[config.mk]
export PLATFORM = asap7
export DESIGN_NAME = noise_estimation_top
export DESIGN_NICKNAME = d
export VERILOG_FILES = /design/src/rtl/noise_est_pkg.sv /design/src/rtl/block_variance_unit.sv /design/src/rtl/noise_estimation_top.sv
export SDC_FILE = /design/constraint.sdc
export NUM_CORES = 1
export LEC_CHECK = 0
export ABC_AREA = 1
export BUFFER_PORTS_ARGS = -buffer_cell BUFx2_ASAP7_75t_R
export CAP_MARGIN = 10
export CORE_MARGIN = 1
export CORE_UTILIZATION = 30
export CORNER = TC
export DETAILED_ROUTE_END_ITERATION = 6
export SETUP_SLACK_MARGIN = 30.0
export SYNTH_ARGS = -nofsm -noshare
export SYNTH_HDL_FRONTEND = slang
export SYNTH_SLANG_ARGS = --single-unit
[constraint.sdc]
# times in ps, capacitances in fF
create_clock -name clk -period 2590 [get_ports clk]
set_input_delay 259 -clock clk [delete_from_list [all_inputs] [get_ports clk]]
set_output_delay 259 -clock clk [all_outputs]
set_load 2 [all_outputs]
[src/rtl/noise_est_pkg.sv]
// Shared types and default sizing for the frame noise estimator.
// Build option: define NOISE_MIN_VAR_EN to report the minimum block variance instead of the average.
package noise_est_pkg;

  typedef enum logic [2:0] {
    IDLE,
    COLLECT,
    BLOCK_VAR,
    DIVIDE,
    DONE
  } state_e;

  localparam int DW_DEFAULT = 8;
  localparam int N_DEFAULT  = 4;
  localparam int LOG2_N     = $clog2(N_DEFAULT);
  localparam int BPF_WIDTH  = 32;

endpackage

[src/rtl/block_variance_unit.sv]
// Accumulates sum and sum of squares of one block and presents its population variance.
module block_variance_unit
  import noise_est_pkg::*;
#(
  parameter int DATA_WIDTH    = DW_DEFAULT,
  parameter int TOTAL_SAMPLES = N_DEFAULT
) (
  input  logic                    clk,
  input  logic                    rst,
  input  logic                    load_i,
  input  logic                    acc_i,
  input  logic [DATA_WIDTH-1:0]   data_i,
  output logic [2*DATA_WIDTH-1:0] var_o
);

  localparam int L   = $clog2(TOTAL_SAMPLES);
  localparam int SW  = DATA_WIDTH + L;
  localparam int SQW = 2*DATA_WIDTH + L;

  logic [SW-1:0]           sum_q, sum_d;
  logic [SQW-1:0]          sumsq_q, sumsq_d;
  logic [2*DATA_WIDTH-1:0] dataWide, dataSq, meanWide, meanSq, sqMean;
  logic [DATA_WIDTH-1:0]   mean;

  // load_i restarts the block with the strobe-cycle sample so no separate clear is needed.
  always_comb begin
    dataWide = {{DATA_WIDTH{1'b0}}, data_i};
    dataSq   = dataWide * dataWide;
    sum_d    = sum_q;
    sumsq_d  = sumsq_q;
    if (load_i) begin
      sum_d   = {{L{1'b0}}, data_i};
      sumsq_d = {{L{1'b0}}, dataSq};
    end else if (acc_i) begin
      sum_d   = sum_q + {{L{1'b0}}, data_i};
      sumsq_d = sumsq_q + {{L{1'b0}}, dataSq};
    end
  end

  always_ff @(posedge clk) begin
    if (rst) begin
      sum_q   <= '0;
      sumsq_q <= '0;
    end else begin
      sum_q   <= sum_d;
      sumsq_q <= sumsq_d;
    end
  end

  always_comb begin
    mean     = sum_q[SW-1:L];
    meanWide = {{DATA_WIDTH{1'b0}}, mean};
    meanSq   = meanWide * meanWide;
    sqMean   = sumsq_q[SQW-1:L];
    var_o    = (sqMean >= meanSq) ? (sqMean - meanSq) : '0;
  end

endmodule

[src/rtl/noise_estimation_top.sv]
// Frame noise estimator: averages block variances over a frame with a bit-serial divider.
// Build option: NOISE_MIN_VAR_EN selects the minimum block variance instead (no divider used).
module noise_estimation_top
  import noise_est_pkg::*;
#(
  parameter int DATA_WIDTH    = DW_DEFAULT,
  parameter int TOTAL_SAMPLES = N_DEFAULT
) (
  input  logic                    clk,
  input  logic                    rst,
  input  logic                    start_of_frame,
  input  logic                    end_of_frame,
  input  logic [DATA_WIDTH-1:0]   data_in,
  input  logic                    start_data,
  input  logic [BPF_WIDTH-1:0]    blocks_per_frame,
  output logic [2*DATA_WIDTH-1:0] estimated_noise,
  output logic                    estimated_noise_ready
);

  localparam int LOG2N = $clog2(TOTAL_SAMPLES);
  localparam int EW    = 2*DATA_WIDTH;
  localparam int AW    = EW + BPF_WIDTH;
  localparam int CW    = LOG2N + 1;
  localparam int DCW   = $clog2(AW);

  state_e             state_q, state_d;
  logic [CW-1:0]      cnt_q, cnt_d;
  logic               sof_q, sof_d, eof_q, eof_d;
  logic [AW-1:0]      acc_q, acc_d, quo_q, quo_d;
  logic [BPF_WIDTH:0] rem_q, rem_d;
  logic [DCW-1:0]     divCnt_q, divCnt_d;
  logic [EW-1:0]      est_q, est_d;
  logic               ready_q, ready_d;
  logic [EW-1:0]      min_q, min_d;

  logic               bvLoad, bvAcc;
  logic [EW-1:0]      blockVar, minNext;
  logic [AW-1:0]      newAcc, quoNext;
  logic [BPF_WIDTH:0] remShift, remNext;
  logic               quoBit;

  block_variance_unit #(
    .DATA_WIDTH   (DATA_WIDTH),
    .TOTAL_SAMPLES(TOTAL_SAMPLES)
  ) u_bvu (
    .clk   (clk),
    .rst   (rst),
    .load_i(bvLoad),
    .acc_i (bvAcc),
    .data_i(data_in),
    .var_o (blockVar)
  );

  // One restoring-division step per DIVIDE cycle: dividend bits shift out of quo_q as quotient bits shift in.
  always_comb begin
    state_d  = state_q;
    cnt_d    = cnt_q;
    sof_d    = sof_q;
    eof_d    = eof_q;
    acc_d    = acc_q;
    quo_d    = quo_q;
    rem_d    = rem_q;
    divCnt_d = divCnt_q;
    est_d    = est_q;
    ready_d  = 1'b0;
    min_d    = min_q;
    bvLoad   = 1'b0;
    bvAcc    = 1'b0;

    newAcc   = (sof_q ? '0 : acc_q) + {{BPF_WIDTH{1'b0}}, blockVar};
    minNext  = (sof_q || (blockVar < min_q)) ? blockVar : min_q;
    remShift = {rem_q[BPF_WIDTH-1:0], quo_q[AW-1]};
    quoBit   = (remShift >= {1'b0, blocks_per_frame});
    remNext  = quoBit ? (remShift - {1'b0, blocks_per_frame}) : remShift;
    quoNext  = {quo_q[AW-2:0], quoBit};

    case (state_q)
      IDLE: begin
        if (start_data) begin
          bvLoad  = 1'b1;
          sof_d   = start_of_frame;
          eof_d   = end_of_frame;
          cnt_d   = CW'(1);
          state_d = COLLECT;
        end
      end
      COLLECT: begin
        bvAcc = 1'b1;
        cnt_d = cnt_q + CW'(1);
        if (cnt_q == CW'(TOTAL_SAMPLES - 1)) state_d = BLOCK_VAR;
      end
      BLOCK_VAR: begin
        sof_d   = 1'b0;
        state_d = IDLE;
`ifdef NOISE_MIN_VAR_EN
        min_d = minNext;
        if (eof_q) begin
          est_d   = minNext;
          ready_d = 1'b1;
          state_d = DONE;
        end
`else
        acc_d = newAcc;
        if (eof_q) begin
          quo_d    = newAcc;
          rem_d    = '0;
          divCnt_d = '0;
          state_d  = DIVIDE;
        end
`endif
      end
      DIVIDE: begin
        quo_d    = quoNext;
        rem_d    = remNext;
        divCnt_d = divCnt_q + DCW'(1);
        if (divCnt_q == DCW'(AW - 1)) begin
          ready_d = 1'b1;
          state_d = DONE;
          if (blocks_per_frame == '0) est_d = '0;
          else if (|quoNext[AW-1:EW]) est_d = '1;
          else est_d = quoNext[EW-1:0];
        end
      end
      DONE: begin
        acc_d   = '0;
        min_d   = '1;
        eof_d   = 1'b0;
        state_d = IDLE;
      end
      default: state_d = IDLE;
    endcase
  end

  always_ff @(posedge clk) begin
    if (rst) begin
      state_q  <= IDLE;
      cnt_q    <= '0;
      sof_q    <= 1'b0;
      eof_q    <= 1'b0;
      acc_q    <= '0;
      quo_q    <= '0;
      rem_q    <= '0;
      divCnt_q <= '0;
      est_q    <= '0;
      ready_q  <= 1'b0;
      min_q    <= '1;
    end else begin
      state_q  <= state_d;
      cnt_q    <= cnt_d;
      sof_q    <= sof_d;
      eof_q    <= eof_d;
      acc_q    <= acc_d;
      quo_q    <= quo_d;
      rem_q    <= rem_d;
      divCnt_q <= divCnt_d;
      est_q    <= est_d;
      ready_q  <= ready_d;
      min_q    <= min_d;
    end
  end

  assign estimated_noise       = est_q;
  assign estimated_noise_ready = ready_q;

endmodule

======== After elaboration in Yosys (flattened, before gate mapping) ========
Index checks and enable logic that the tools add are counted.
operators by class
  order comparisons ....................... 2
  equal/unequal tests ..................... 10
  bitwise logic cells ..................... 1
  reductions and logical operators ........ 17
  muxes and demuxes ....................... 30
  multipliers ............................. 2
  $add $sub $neg .......................... 7
operators by type and width
  operator               count
  $pmux W48 S2           2
  $mux W48               2
  $mux W16               5
  $mux W32               2
  $pmux W32 S2           1
  $add A48 B16 Y48       1
  $ge A33 B32 Y1         1
  $logic_not A32 Y1      1
  $mul A8 B8 Y16         2
  $reduce_or A32 Y1      1
  $sub A32 B32 Y32       1
  $add A18 B16 Y18       1
  $ge A16 B16 Y1         1
  $mux W8                2
  $sub A16 B16 Y16       1
  $pmux W3 S4            1
  $pmux W6 S2            1
  $reduce_bool A2 Y1     6
  $add A10 B8 Y10        1
  $reduce_and A2 Y1      5
  $eq A3 B2 Y1 const B   3
  $mux W3                3
  $ne A2 B2 Y1 const B   4
  $add A6 B1 Y6 const B  1
  other kinds (13)       20
word-level totals
  register bits after elaboration ......... 187
  logic and storage cells ................. 83
  output and inout bits ................... 17

======== Logic depth before layout (Yosys ltp) ========
Gate-level depths: netlist (run 1).
  depth in word-level cells ............... 6
  gate-level depth with buffers ........... 37
  depth with buffers taken out ............ 34

======== By module ========
A second synthesis (run 1) with hierarchy kept.
unflattened totals
  cell total of the unflattened synthesis .. 2594
  area total of the unflattened synthesis .. 290.215 um2
by module, submodules not included
  module                area each (um2)  cells each  instances
  noise_estimation_top  206.147          1835        1
  block_variance_unit   84.068           759         1

======== Least setup slack after synthesis (run 1) ========
No wires, ideal clock.
  kind .................................... in2reg
  start point ............................. input port data_in[5]
  end point ............................... register u_bvu.sumsq_q[15]
  stages on the path ...................... 28
  setup time .............................. 18.1 ps
  data arrival time ....................... 1055.1 ps
  path buffers ............................ 1
  path slack .............................. 1516.8 ps
  data required time ...................... 2571.9 ps
  cells stage by stage .................... BUFx2 AND2x2 AO21x1 OA21x2 XOR2x2 FAx1 FAx1 INVx1 FAx1 INVx1 FAx1 INVx1 FAx1 INVx1 FAx1 INVx1 FAx1 FAx1 FAx1 INVx1 AND2x2 OA22x2 INVx1 FAx1 XOR2x2 AO21x1 XNOR2x2 OA21x2
between the ends
  word-level cells in the longest chain between the ends .. 4
ends and longest elaborated chain
  what                    RTL line                    text
  start: declaration      noise_estimation_top.sv:13  input logic [DATA_WIDTH-1:0] data_in,
  $mul A8 B8 Y16 *        block_variance_unit.sv:28   dataSq = dataWide * dataWide;
  $add A18 B16 Y18        block_variance_unit.sv:36   sumsq_d = sumsq_q + {{L{1'b0}}, dataSq};
  $mux W16                block_variance_unit.sv:34   end else if (acc_i) begin
  $mux W16 *              block_variance_unit.sv:31   if (load_i) begin
  end signal: assignment  block_variance_unit.sv:46   sumsq_q <= sumsq_d;
  end: declaration        block_variance_unit.sv:21   logic [SQW-1:0] sumsq_q, sumsq_d;
Mark *: on every way between the ends. The rest lies on a longest branch, timed or not. The select of a mux whose other input is x is not followed.
A chain may end at the register's enable or synchronous reset.

======== Worst setup path in the final report (run 1) ========
  start point ............................. register u_bvu.sum_q[5]
  end point ............................... register quo_q[40]
between the ends
  word-level cells in the longest chain between the ends .. 6
  elaborated cells between the ends (all ways) .. 7
ends and longest elaborated chain
  what                                                RTL line                     text
  start: declaration                                  block_variance_unit.sv:20    logic [SW-1:0] sum_q, sum_d;
  start signal: assignment                            block_variance_unit.sv:45    sum_q <= sum_d;
  $mul A8 B8 Y16 *                                    block_variance_unit.sv:53    meanSq = meanWide * meanWide;
  $sub A16 B16 Y16 or $ge A16 B16 Y1 (tied branches)  block_variance_unit.sv:55    var_o = (sqMean >= meanSq) ? (sqMean - meanSq) : '0;
  $mux W16 *                                          block_variance_unit.sv:55
  $add A48 B16 Y48 *                                  noise_estimation_top.sv:70   newAcc = (sof_q ? '0 : acc_q) + {{BPF_WIDTH{1'b0}}, blockVar};
  $mux W48 *                                          noise_estimation_top.sv:104  if (eof_q) begin
  $pmux W48 S2 *                                      noise_estimation_top.sv:77   case (state_q)
  end signal: assignment                              noise_estimation_top.sv:153  quo_q <= quo_d;
  end: declaration                                    noise_estimation_top.sv:29   logic [AW-1:0] acc_q, acc_d, quo_q, quo_d;
Marked as above.

==> results.md, run 1 <==
Power:
- The worst voltage drop across the vdd grid is about 0.0012 V.
- The leakage power of the design is 0.249 uW.
- In this run the power density over the cells is a little over 2000 nW/um^2.

Detailed routing:
- In the routed design, unresolved DRC markers number 0.
- The length of the first detailed-routing pass in iterations is 4.
- The final route contains about 19000 vias.
- In the routed layout, each cell is associated on average with a via count of around 7.3.
- After detailed routing, the M4 layer carries ~450 um of wire.
- The count of nets left with antenna violations once routing finished came out at 0.
- In this run, the number of DRC markers left after iteration 0 of detailed routing was 280.
- In the detailed route, the total length drawn on M3 is 2680 um.
- The routed length on M2 is about 2500 um.
- The routed length per instance is around 2.2 um.
- The total routed wirelength is between 5000 and 6000 um.

Global route:
- The via count of the first global-routing pass is between 15000 and 20000.
- The total global-route track usage is under 10%.
- The final global-route overflow total is 0.
- The first global-routing pass estimated 8970 um of wire.
- Entering global routing, the biggest net connects between 60 and 70 pins.

CTS:
- The post-cts gate resize count is 0.
- The clock tree from TritonCTS is done.
- The count of H-tree levels built during CTS is 4.
- The root buffer cell chosen for the clock tree is BUFx8.
- The worst-skew pair later-pin latency is around 90 ps.
- The number of buffers on the longest clock path is 2.
- The number of hold buffers added after CTS was 0.
- The TritonCTS buffer count is 17.
- After clock tree synthesis, the clock-pin slew on the worst setup and hold paths is 16 ps.
- The tree built by TritonCTS fans out to ~190 sinks.
- Once the clock tree was built, the setup fixing pass inserted 0 buffers.

Timing:
- The maximum operating frequency is about 850 MHz.
- Setup repair after global routing left no endpoint under its margin.
- Setup violations remaining at the end of the flow were counted as 0.
- The final worst-path cycle share is a little under half.
- For the pin with the worst max-slew slack, the measured transition is 261 ps.
- For the finished layout, the period the worst path requires is ~1200 ps.
- The number of endpoints with negative hold slack in the final report came to 0.
- The worst pin sits at a relative slew slack of between 15 and 20%.
- The final total negative setup slack is 0 ps.
- Across the routed clock network, the largest skew measured is 15.4 ps.
- The number of slew-limit violations in the final report is 0.

Floorplanning:
- The number of standard-cell rows in the floorplan is around 110.
- The placeable core area is slightly below 900 um^2.
- The floorplan step defined a die boundary enclosing 1010 um^2.
- The y dimension of the die is between 30 and 40 um.
- Measured along the x axis, the die boundary spans between 30 and 40 um.
- 62 I/O pins were placed.
- The initial core utilization is a little under a third.

Yosys:
- The number of distinct library cells after synthesis is 48.
- The mapped cell area is 265 um^2.
- The total number of yosys warnings is 1.
- The top-area cell type share of the netlist area is 20.6%.
- Of all cell types, the one taking the most synthesized area is DFFHQNx1.
- Sequential elements use 20.6% of the synthesized area.
- In the post-synthesis netlist, the biggest area contributors are DFFHQNx1, AOI21x1, NOR2x1.
- For this run, asynchronously set or reset flops after synthesis account for 0%.
- The number of instances in the synthesized netlist is ~2300.
- The per-instance average area after synthesis is around 0.12 um^2.
- The most common cell in the synthesized netlist is INVx1.
- The number of nets in the synthesized netlist is 2390.
- The commonest cells after synthesis are INVx1, AOI21x1, NOR2x1.
- Synthesis inferred 187 register bits.
- The leading register cell type out of synthesis is DFFHQNx1.

Cells and area:
- The multi-input combinational cell area is between 150 and 200 um^2.
- 0 antenna diodes ended up in the layout.
- The signed area change from the synthesized netlist to the final layout is 5.54%.
- The storage element area is 54.5 um^2.
- The layout has roughly 4200 filler cells.
- Of the cells placed in the final design, the portion with a size suffix greater than 1 is 24.2%.
- The final net count is 2388.
- After routing the design area is ~280 um^2.

Hold path:
- The type of the tightest min-delay check is reg -> reg.

Worst setup path:
- STA puts the critical path data arrival time at 1235 ps.
- The maximum fanout encountered on the critical timing path is 28.
- STA classifies the critical path endpoint as a flop.
- The biggest cell delay along the critical path is 99 ps.
- STA classifies the critical path startpoint as a flop.
- Among all stages on the critical path, the largest delay is contributed by DFFHQNx1.
- The critical path in this run is classified as reg -> reg.
- The required time at the endpoint of the critical path is ~2700 ps.

Job:
- The tool flagged a number of max-cap violations equal to 0.

Placed design:
- The global placement routability congestion is around 0.57.
- The count of buffers from port buffering is 61.
- The cell area after placement is 271 um^2.
- Detailed placement finished with a half-perimeter wire length of approximately 4400 um.

Status:
- The run finished with clean final reports.
-- final cells by class --
class                   instances  share of cell area, %
well taps                     273                   2.85
repair buffers                 72                   1.97
flip-flops and latches        187                   19.5
inverters                     343                   5.44
clock buffers                  21                   2.28
clock inverters                11                  0.907
multi-input cells            1668                   67.1
-- critical path, delay by kind of cell (launching register included) --
family          cells  cell delay, ps
compound gates     11             226
buf+inv             6             164
fa+ha+maj           6             341
xor+xnor            1              37
flops               1              99
simple gates        9             257
-- registers in the layout (all words and copies together), names as in the netlist --
name,cells
sof_q,1
cnt_q,3
u_bvu.sum_q,10
state_q,3
rem_q,32
u_bvu.sumsq_q,18
quo_q,48
acc_q,48
estimated_noise_ready,1
divCnt_q,6
eof_q,1
estimated_noise,16
-- kinds of logic (layout without fill, tap and decap cells) --
group,count (synthesis),in the layout,synth area share (%)
adder cells (fa/ha/maj),61,61,4.51
flip-flops,187,187,20.6
XOR/XNOR,153,153,9.29
AO/OA/AOI/OAI,672,672,28.6
AND/OR/NAND/NOR,782,782,28.4
buffers and inverters,436,447,8.66
-- placed cells by master, fill, tap and decap left out, types with 4 or more instances in the layout --
cell type	instances
INVx5	5
INVx1	331
AND3x1	62
NAND2x2	15
NAND2x1	171
XOR2x2	114
OR5x1	6
DFFHQNx1	187
OA211x2	10
OR3x1	61
OR4x1	8
XNOR2x2	34
NOR2x1	210
NOR3x1	9
AO221x1	6
AO21x1	161
OAI22x1	32
MAJx2	7
FAx1	54
AND5x1	8
BUFx3	10
AO32x1	18
INVx2	11
AND2x2	155
NOR2x2	10
NAND3x1	28
OAI21x1	119
OA21x2	50
BUFx16f	16
AOI211x1	4
OA22x2	30
AND4x1	26
AO22x1	14
AOI21x1	220
BUFx2	61
NAND3x2	7
-- stage by stage --
step                power, uW  std cells  hold WS, ps  setup WS, ps  utilization [%]
CTS                       580       2575         63.7          1421             32.1
finish                    576       2575         63.1          1417             32.1
global placement          482       2543         62.7          1439             31.0
global route              600       2575         65.5          1364             32.1
detailed placement        483       2543         62.4          1429             31.0
floorplan                 456       2291         60.9          1517                -
-- final timing paths --
check	from	endpoint	slack (ps)	cells past startpoint
max	u_bvu.sum_q[5]	quo_q[40]	1417	33
min	u_bvu.sumsq_q[1]	u_bvu.sumsq_q[1]	63	1
max reg2reg	u_bvu.sum_q[5]	quo_q[40]	1417	33
min reg2reg	u_bvu.sumsq_q[1]	u_bvu.sumsq_q[1]	63	1
-- power by group --
part           leakage (uW)  internal [uW]  switching (uW)
registers            0.0411            101            11.5
logic                 0.196            141             225
clock network        0.0118           55.9            42.7
total                 0.249            297             279
-- metal layers --
layer	part of all wire, %	vias up	GRT usage, %
M7	0	-	0
M2	44	10565	18.0
M4	7.8	43	1.29
M3	47	739	13.2
M1	-	7426	-
M5	1.4	0	1.41
M6	0	0	0
(Power assumes the default switching activity.)
==> run 2, diff against run 1 <==
--- a/config.mk
+++ b/config.mk
@@ -5,7 +5,7 @@
 export SDC_FILE = /design/constraint.sdc
 export NUM_CORES = 1
 export LEC_CHECK = 0
-export ABC_AREA = 1
+export ABC_AREA = 0
 export BUFFER_PORTS_ARGS = -buffer_cell BUFx2_ASAP7_75t_R
 export CAP_MARGIN = 10
 export CORE_MARGIN = 1
==> constraint.sdc (replaced) <==
# times in ps, capacitances in fF
create_clock -name clk -period 1030 [get_ports clk]
set_input_delay 103 -clock clk [delete_from_list [all_inputs] [get_ports clk]]
set_output_delay 103 -clock clk [all_outputs]
set_load 2 [all_outputs]
==> run 2 against run 1 <==
Against the previous run:
- routed wire length increased by 7.8%
- the run now ends with setup timing unresolved
- global-route usage increased by 0.33 points
- clock skew decreased by 1.7 ps
- register-to-register slack got worse by 1500 ps
- non-clock buffer count increased by 173
- critical endpoint is now quo_q[46]
- worst setup slack got worse by 1500 ps
- first-iteration DRC count increased by 36%
- flip-flop and latch count unchanged
- critical path type unchanged
==> results.md, run 2 <==
Detailed routing:
- The detailed-route DRC error count is 0.
- The remaining antenna violation count after routing is 0.
- The total routed wirelength is between 6000 and 7000 um.
- The number of vias per cell is between 7 and 8.
- The routed length on M2 is 2440 um.
- Wire segments on M4 add up to ~470 um in the final route.
- The routed via count is between 20000 and 25000.
- After detailed routing, the average wire length per cell comes to roughly 2.4 um.
- The length of the first detailed-routing pass in iterations is 4.
- After the first detailed-routing iteration, the DRC count stood at around 380.
- Detailed routing placed a total of between 3000 and 4000 um of wire on M3.

Status:
- The flow ran to the end, but the final reports show violations.
- The checks that failed: setup timing.

Worst setup path:
- The required time at the endpoint of the critical path is ~1100 ps.
- The worst setup path is launched from a flop.
- The maximum fanout encountered on the critical timing path is 6.
- The critical path arrival is about 1100 ps.
- In this design, the stage delay of the slowest critical-path cell is just under 70 ps.
- The critical path is of the reg -> reg type.
- The cell type of the slowest stage on the worst timing path is DFFHQNx1.
- The worst setup path is captured at a flop.
- The worst path buffer plus inverter count is 5.
- Across all register-to-register paths, the minimum setup slack is -40 ps.
- By instance count, the cell type seen most on the critical path is FAx1.
- The family of cells with the greatest summed delay on the critical path is compound AO/OA/AOI/OAI gates.

Power:
- Across the VDD grid, the largest voltage drop is between 0.002 and 0.0025 V.
- The leakage power of the design is just under 0.3 uW.
- In this run the power density over the cells is 5370 nW/um^2.

Yosys:
- For this run, the number of Yosys warnings is 1.
- Of all flip-flops after synthesis, the portion carrying an async set or reset was 0%.
- INVx1 is the most common cell in the netlist.
- The top-area cell type share of the netlist area is 20.5%.
- In the post-synthesis netlist, the biggest area contributors are DFFHQNx1, XNOR2x2, AO21x1.
- In the synthesized netlist, the cells that appear most often are INVx1, DFFHQNx1, AO21x1.
- The synthesized design contains roughly 190 register bits.
- The part of the Yosys area used for sequential elements is a little over 20%.
- Counting every net in the synthesized netlist gives 2282.
- Synthesis produced a netlist whose cell count is around 2200.
- The leading register cell type out of synthesis is DFFHQNx1.
- The number of distinct library cells after synthesis is between 50 and 60.
- The biggest area contributor in the post-synthesis netlist is DFFHQNx1.
- The mapped netlist covers 266 um^2.
- Averaged over all synthesized cells, the footprint is ~0.12 um^2.

CTS:
- The number of buffers on the longest clock path is 2.
- The tree built by TritonCTS fans out to between 150 and 200 sinks.
- The tree is rooted in a BUFx8.
- The CTS clock-pin slew for the worst setup and hold paths is between 15 and 20 ps.
- The worst-skew pair later-pin latency is between 80 and 90 ps.
- The count of H-tree levels built during CTS is 4.
- TritonCTS created 17 clock buffers.
- TritonCTS built the clock tree.

Timing:
- Across the routed clock network, the largest skew measured is approximately 14 ps.
- The final number of setup-violating endpoints is 40.
- The final worst-path cycle share is 104%.
- On the final layout, the worst hold slack is between 50 and 60 ps.
- The worst-case setup margin in the final layout is -39.8 ps.
- Timing would allow up to just over 900 MHz.
- Setup repair after global routing could not meet its margin everywhere.
- Measured against its own limit, the worst slew margin works out to 23.2%.
- After layout, the minimum clock period comes to ~1100 ps.
- The number of slew-limit violations in the final report was 0.
- The worst-margin pin slew is between 200 and 250 ps.
- The number of endpoints with negative hold slack in the final report is 0.

Cells and area:
- From synthesis to final layout, the design area changed by 11.0%.
- The final net count is 2397.
- 0 antenna diodes ended up in the layout.
- Leaving out fill and tap cells, the most frequent cell in the layout is INVx1.
- The post-layout instance area is a little under 300 um^2.
- In the final layout, the registers with the most flip-flops are acc_q: 48 flops, quo_q: 48 flops, rem_q: 32 flops.
- In the layout the commonest cells are INVx1, DFFHQNx1, BUFx3.
- Of the cells placed in the final design, the portion with a size suffix greater than 1 is between 40% and 50%.

Global route:
- The via count of the first global-routing pass came to around 19000.
- The final global-route overflow total is 0.
- Global routing used 7.30% of the available tracks.
- The global-route wire length before repair is approximately 9600 um.
- Entering global routing, the biggest net connects 83 pins.

Floorplanning:
- The number of standard-cell rows in the floorplan is roughly 110.
- The initial core utilization is between 30% and 40%.
- The y dimension of the die is about 32 um.
- The die span in x is 31.8 um.
- In this run the count of I/O pins placed on the die edge is 62.
- The die covers roughly 1000 um^2.
- The floorplan step defined a core boundary enclosing 874 um^2.

Placed design:
- The count of buffers from port buffering is between 60 and 70.
- After detailed placement, the total cell area comes to between 200 and 300 um^2.
- Once detailed placement completed, the half-perimeter wirelength came to approximately 4600 um.
- The global placement routability congestion is 0.572.

Hold path:
- The type of the tightest min-delay check is reg -> reg.

Job:
- The max capacitance violation total is 0.
==> run 2: cell count changes after synthesis, moves of 54 or more <==
cell / change
INVx1: -120
MAJx2: +57
AOI21x1: -201
XOR2x2: -58
NOR2x1: -103
OR2x2: +84
NAND2x1: -62
XNOR2x2: +98
OA21x2: +54
OAI21x1: -79
==> run 2: through the flow <==
step / TNS [ps] / total power, uW / setup WS (ps) / std cells / utilization (%)
2_1_floorplan: -3704 / 1100 / -117 / 2183 / -
3_3_place_gp: -1432 / 1290 / -58.0 / 2518 / 32.1
3_5_place_dp: -2065 / 1300 / -69.9 / 2518 / 32.1
4_1_cts: -1040 / 1560 / -41.1 / 2561 / 33.4
5_1_grt: -2704 / 1640 / -70.4 / 2584 / 33.8
6_report: -899 / 1590 / -39.8 / 2584 / 33.8
==> run 2: area by class of cell <==
type | instances | area [um^2]
Clock buffer | 17 | 5.31
Clock inverter | 15 | 4.18
Fill cell | 3894 | 579
Inverter | 218 | 9.65
Multi-Input combinational cell | 1629 | 191
Sequential cell | 187 | 54.5
Tap cell | 273 | 7.96
Timing Repair Buffer | 245 | 22.1
==> run 2: report_power, final <==
part | total, uW | switching [uW] | internal (uW)
Clock | 243 | 119 | 124
Sequential | 279 | 28.1 | 251
Combinational | 1060 | 547 | 517
Total | 1590 | 694 | 891
==> run 2: repair_timing <==
action,4_1_cts,5_1_grt
hold buffers,0,0
cloned,1,0
pin swaps,27,36
setup buffers,10,23
gates resized for setup,16,30
endpoints found under the setup margin,79,79
==> run 2: metal layers <==
metal  track usage (%)  up-vias  part of all wire [%]
M5                1.14        0                   1.5
M7                   0        -                     0
M1                   -     7780                     -
M2                16.8    11518                    39
M3                15.5      974                    51
M6                   0        0                     0
M4                1.69       64                   7.6
==> run 2: worst paths after layout <==
check | startpoint | end | cells past startpoint
max | u_bvu.sum_q[8] | quo_q[46] | 31
min | acc_q[30] | acc_q[30] | 1
max reg2reg | u_bvu.sum_q[8] | quo_q[46] | 31
min reg2reg | acc_q[30] | acc_q[30] | 1
==> run 2: cell families after synthesis <==
kind of cell / synth area share, %
xor+xnor: 11.7
compound gates: 27.4
simple gates: 25.0
buf+inv: 8.08
fa+ha+maj: 7.30
flops: 20.5
==> run 3, diff against run 2 <==
--- a/config.mk
+++ b/config.mk
@@ -5,8 +5,7 @@
 export SDC_FILE = /design/constraint.sdc
 export NUM_CORES = 1
 export LEC_CHECK = 0
-export ABC_AREA = 0
-export BUFFER_PORTS_ARGS = -buffer_cell BUFx2_ASAP7_75t_R
+export BUFFER_PORTS_ARGS = -buffer_cell BUFx4_ASAP7_75t_R
 export CAP_MARGIN = 10
 export CORE_MARGIN = 1
 export CORE_UTILIZATION = 30
==> run 3 against run 2 <==
Against the previous run:
- the run still ends with setup timing unresolved
- clock power rose by 3%
- routed wire length rose by 0.21%
- worst hold slack got worse by 2.6 ps
- die area did not move
- highest routed layer unchanged
- critical path depth did not move
- critical path type unchanged
==> results.md, run 3 (same netlist as run 2, synthesis figures left out) <==
Timing:
- The number of endpoints with negative hold slack in the final report was 0.
- The worst-case setup margin in the final layout is -19.7 ps.
- After layout, the minimum clock period comes to between 1000 and 1500 ps.
- The worst-margin pin slew is 275 ps.
- The number of slew-limit violations in the final report was 0.
- Setup repair after global routing could not meet its margin everywhere.
- In the finished design, the share of the clock period the worst path needs comes to 102%.
- The final number of setup-violating endpoints is 26.
- The maximum operating frequency is 953 MHz.
- In the final timing run, aggregate negative setup slack is -288 ps.
- Between clock sinks in the finished design, the worst skew comes to approximately 23 ps.
- Measured against its own limit, the worst slew margin works out to around 14%.
- The tightest hold path in the finished design has a slack of roughly 54 ps.

Worst setup path:
- The worst register-to-register path begins at u_bvu.sum_q[7].
- The worst path buffer plus inverter count is 5.
- The type of the worst setup path is reg -> reg.
- The critical path starts at u_bvu.sum_q[7].
- The largest single stage delay on the critical path is 68 ps.
- Of all nets on the critical path, the largest fanout is 5.
- STA classifies the critical path endpoint as a flop.
- The most frequent cell on the critical path is FAx1.
- The type of element launching the critical path is a flop.
- The required time at the endpoint of the critical path is 1110 ps.
- At the worst endpoint, the arrival time is approximately 1100 ps.
- The setup check on the worst reg-to-reg path leaves a slack of -20 ps.
- The slowest stage of the critical path belongs to the cell DFFHQNx1.
- On the critical path the largest part of the delay comes from compound AO/OA/AOI/OAI gates.

Floorplanning:
- The area of the die is around 1000 um^2.
- In this run the vertical extent of the chip is roughly 32 um.
- The die span in x is between 30 and 40 um.
- The number of standard-cell rows in the floorplan is 109.
- The initial core utilization is 30.4%.
- The placeable core area is a little under 900 um^2.
- The top-level port count is 62.

Power:
- VDD sags by at most approximately 0.0025 V.
- The leakage power of the design is 0.305 uW.
- The areal power density over the cells is 5470 nW/um^2.

Global route:
- The final global-route overflow total is 0.
- The pin count of the biggest net entering global routing is 79.
- The via count of the first global-routing pass was 18739.
- Global routing used between 7 and 8% of the available tracks.
- The global-route wire length before repair is about 9700 um.

CTS:
- The count of H-tree levels built during CTS is 4.
- The clock sink total is 187.
- In this run, post-CTS hold repair placed 0 buffers.
- The TritonCTS buffer count is 17.
- After clock tree synthesis, the clock-pin slew on the worst setup and hold paths is between 15 and 20 ps.
- TritonCTS built the clock tree.
- The clock tree root buffer cell is BUFx8.
- The worst-skew pair later-pin latency is 96 ps.
- The number of buffers on the longest clock path is 2.

Hold path:
- The type of the tightest min-delay check is reg -> reg.
- In this run the most critical hold path is launched from acc_q[30].

Cells and area:
- For this run, the post-layout net count is between 2000 and 2500.
- The signed area change from the synthesized netlist to the final layout is 12.9%.
- At the end of the flow the core is filled with cells to about 34%.
- Of the cells placed in the final design, the portion with a size suffix greater than 1 is a little over two fifths.
- 0 antenna diodes ended up in the layout.
- The most common cell after layout, fill and taps aside is INVx1.
- Leaving out fill and tap cells, the most frequent cells in the layout are INVx1, DFFHQNx1, BUFx3.
- The largest registers in the layout are acc_q: 48 flops, quo_q: 48 flops, rem_q: 32 flops.

Detailed routing:
- Dividing the detail-routed via count by the number of cells gives approximately 7.9.
- The first routing iteration left between 300 and 400 violations.
- After detailed routing, the average wire length per cell comes to 2.38 um.
- The total routed wirelength is 6200 um.
- The count of nets left with antenna violations once routing finished came out at 0.
- Before antenna repair, the detailed router went through 4 iterations.
- After detailed routing, the number of remaining DRC violations is 0.
- The final route contains just over 20000 vias.

Status:
- The checks that failed: setup timing.
- The flow ran to the end, but the final reports show violations.

Job:
- Max-cap violations in this run came to 0.

Placed design:
- Input and output buffers added on the ports amount to between 60 and 70.
- Routability-driven placement finished with a final weighted congestion of 0.567.
- The placed wire-length estimate is around 4600 um.
## run 3: timing repair
action / 4_1_cts / 5_1_grt
gates resized for setup: 44 / 20
hold endpoints to repair: 0 / 0
cloned: 2 / 1
setup endpoints to repair: 78 / 75
pin swaps: 60 / 66
setup buffers: 35 / 15
## run 3: final timing paths
check | to | cells past startpoint
setup / recovery | acc_q[30] | 31
hold / removal | acc_q[30] | 1
setup reg to reg | acc_q[30] | 31
hold reg to reg | acc_q[30] | 1
## run 3: layout make-up
cell class	count	area (um^2)
Clock buffer	18	5.74
Clock inverter	14	3.98
Sequential cell	187	54.5
Inverter	218	9.64
Multi-Input combinational cell	1629	192
Tap cell	273	7.96
Fill cell	3898	574
Timing Repair Buffer	265	26.6
## run 3: where the power goes
group	internal, uW	total, uW	switching (uW)
sequential	250	278	27.8
combinational	552	1110	559
clock	134	251	117
total	936	1640	704
## run 3: stage by stage
step,instance area (um^2),cells,power [uW],setup WS (ps)
2_1_floorplan,266,2183,1100,-117
3_3_place_gp,282,2519,1290,-58.3
3_5_place_dp,282,2519,1300,-68.3
4_1_cts,298,2588,1620,-26.1
5_1_grt,300,2604,1700,-54.9
6_report,300,2604,1640,-19.7
## run 3: per-layer routing
metal / track usage, % / wire length [um] / vias to the layer above
M3: 15.6 / 3210 / 1076
M5: 1.30 / 105 / 0
M4: 1.35 / 467 / 86
M2: 17.0 / 2420 / 11500
M7: 0 / 0 / -
M6: 0 / 0 / 0
M1: - / - / 7817
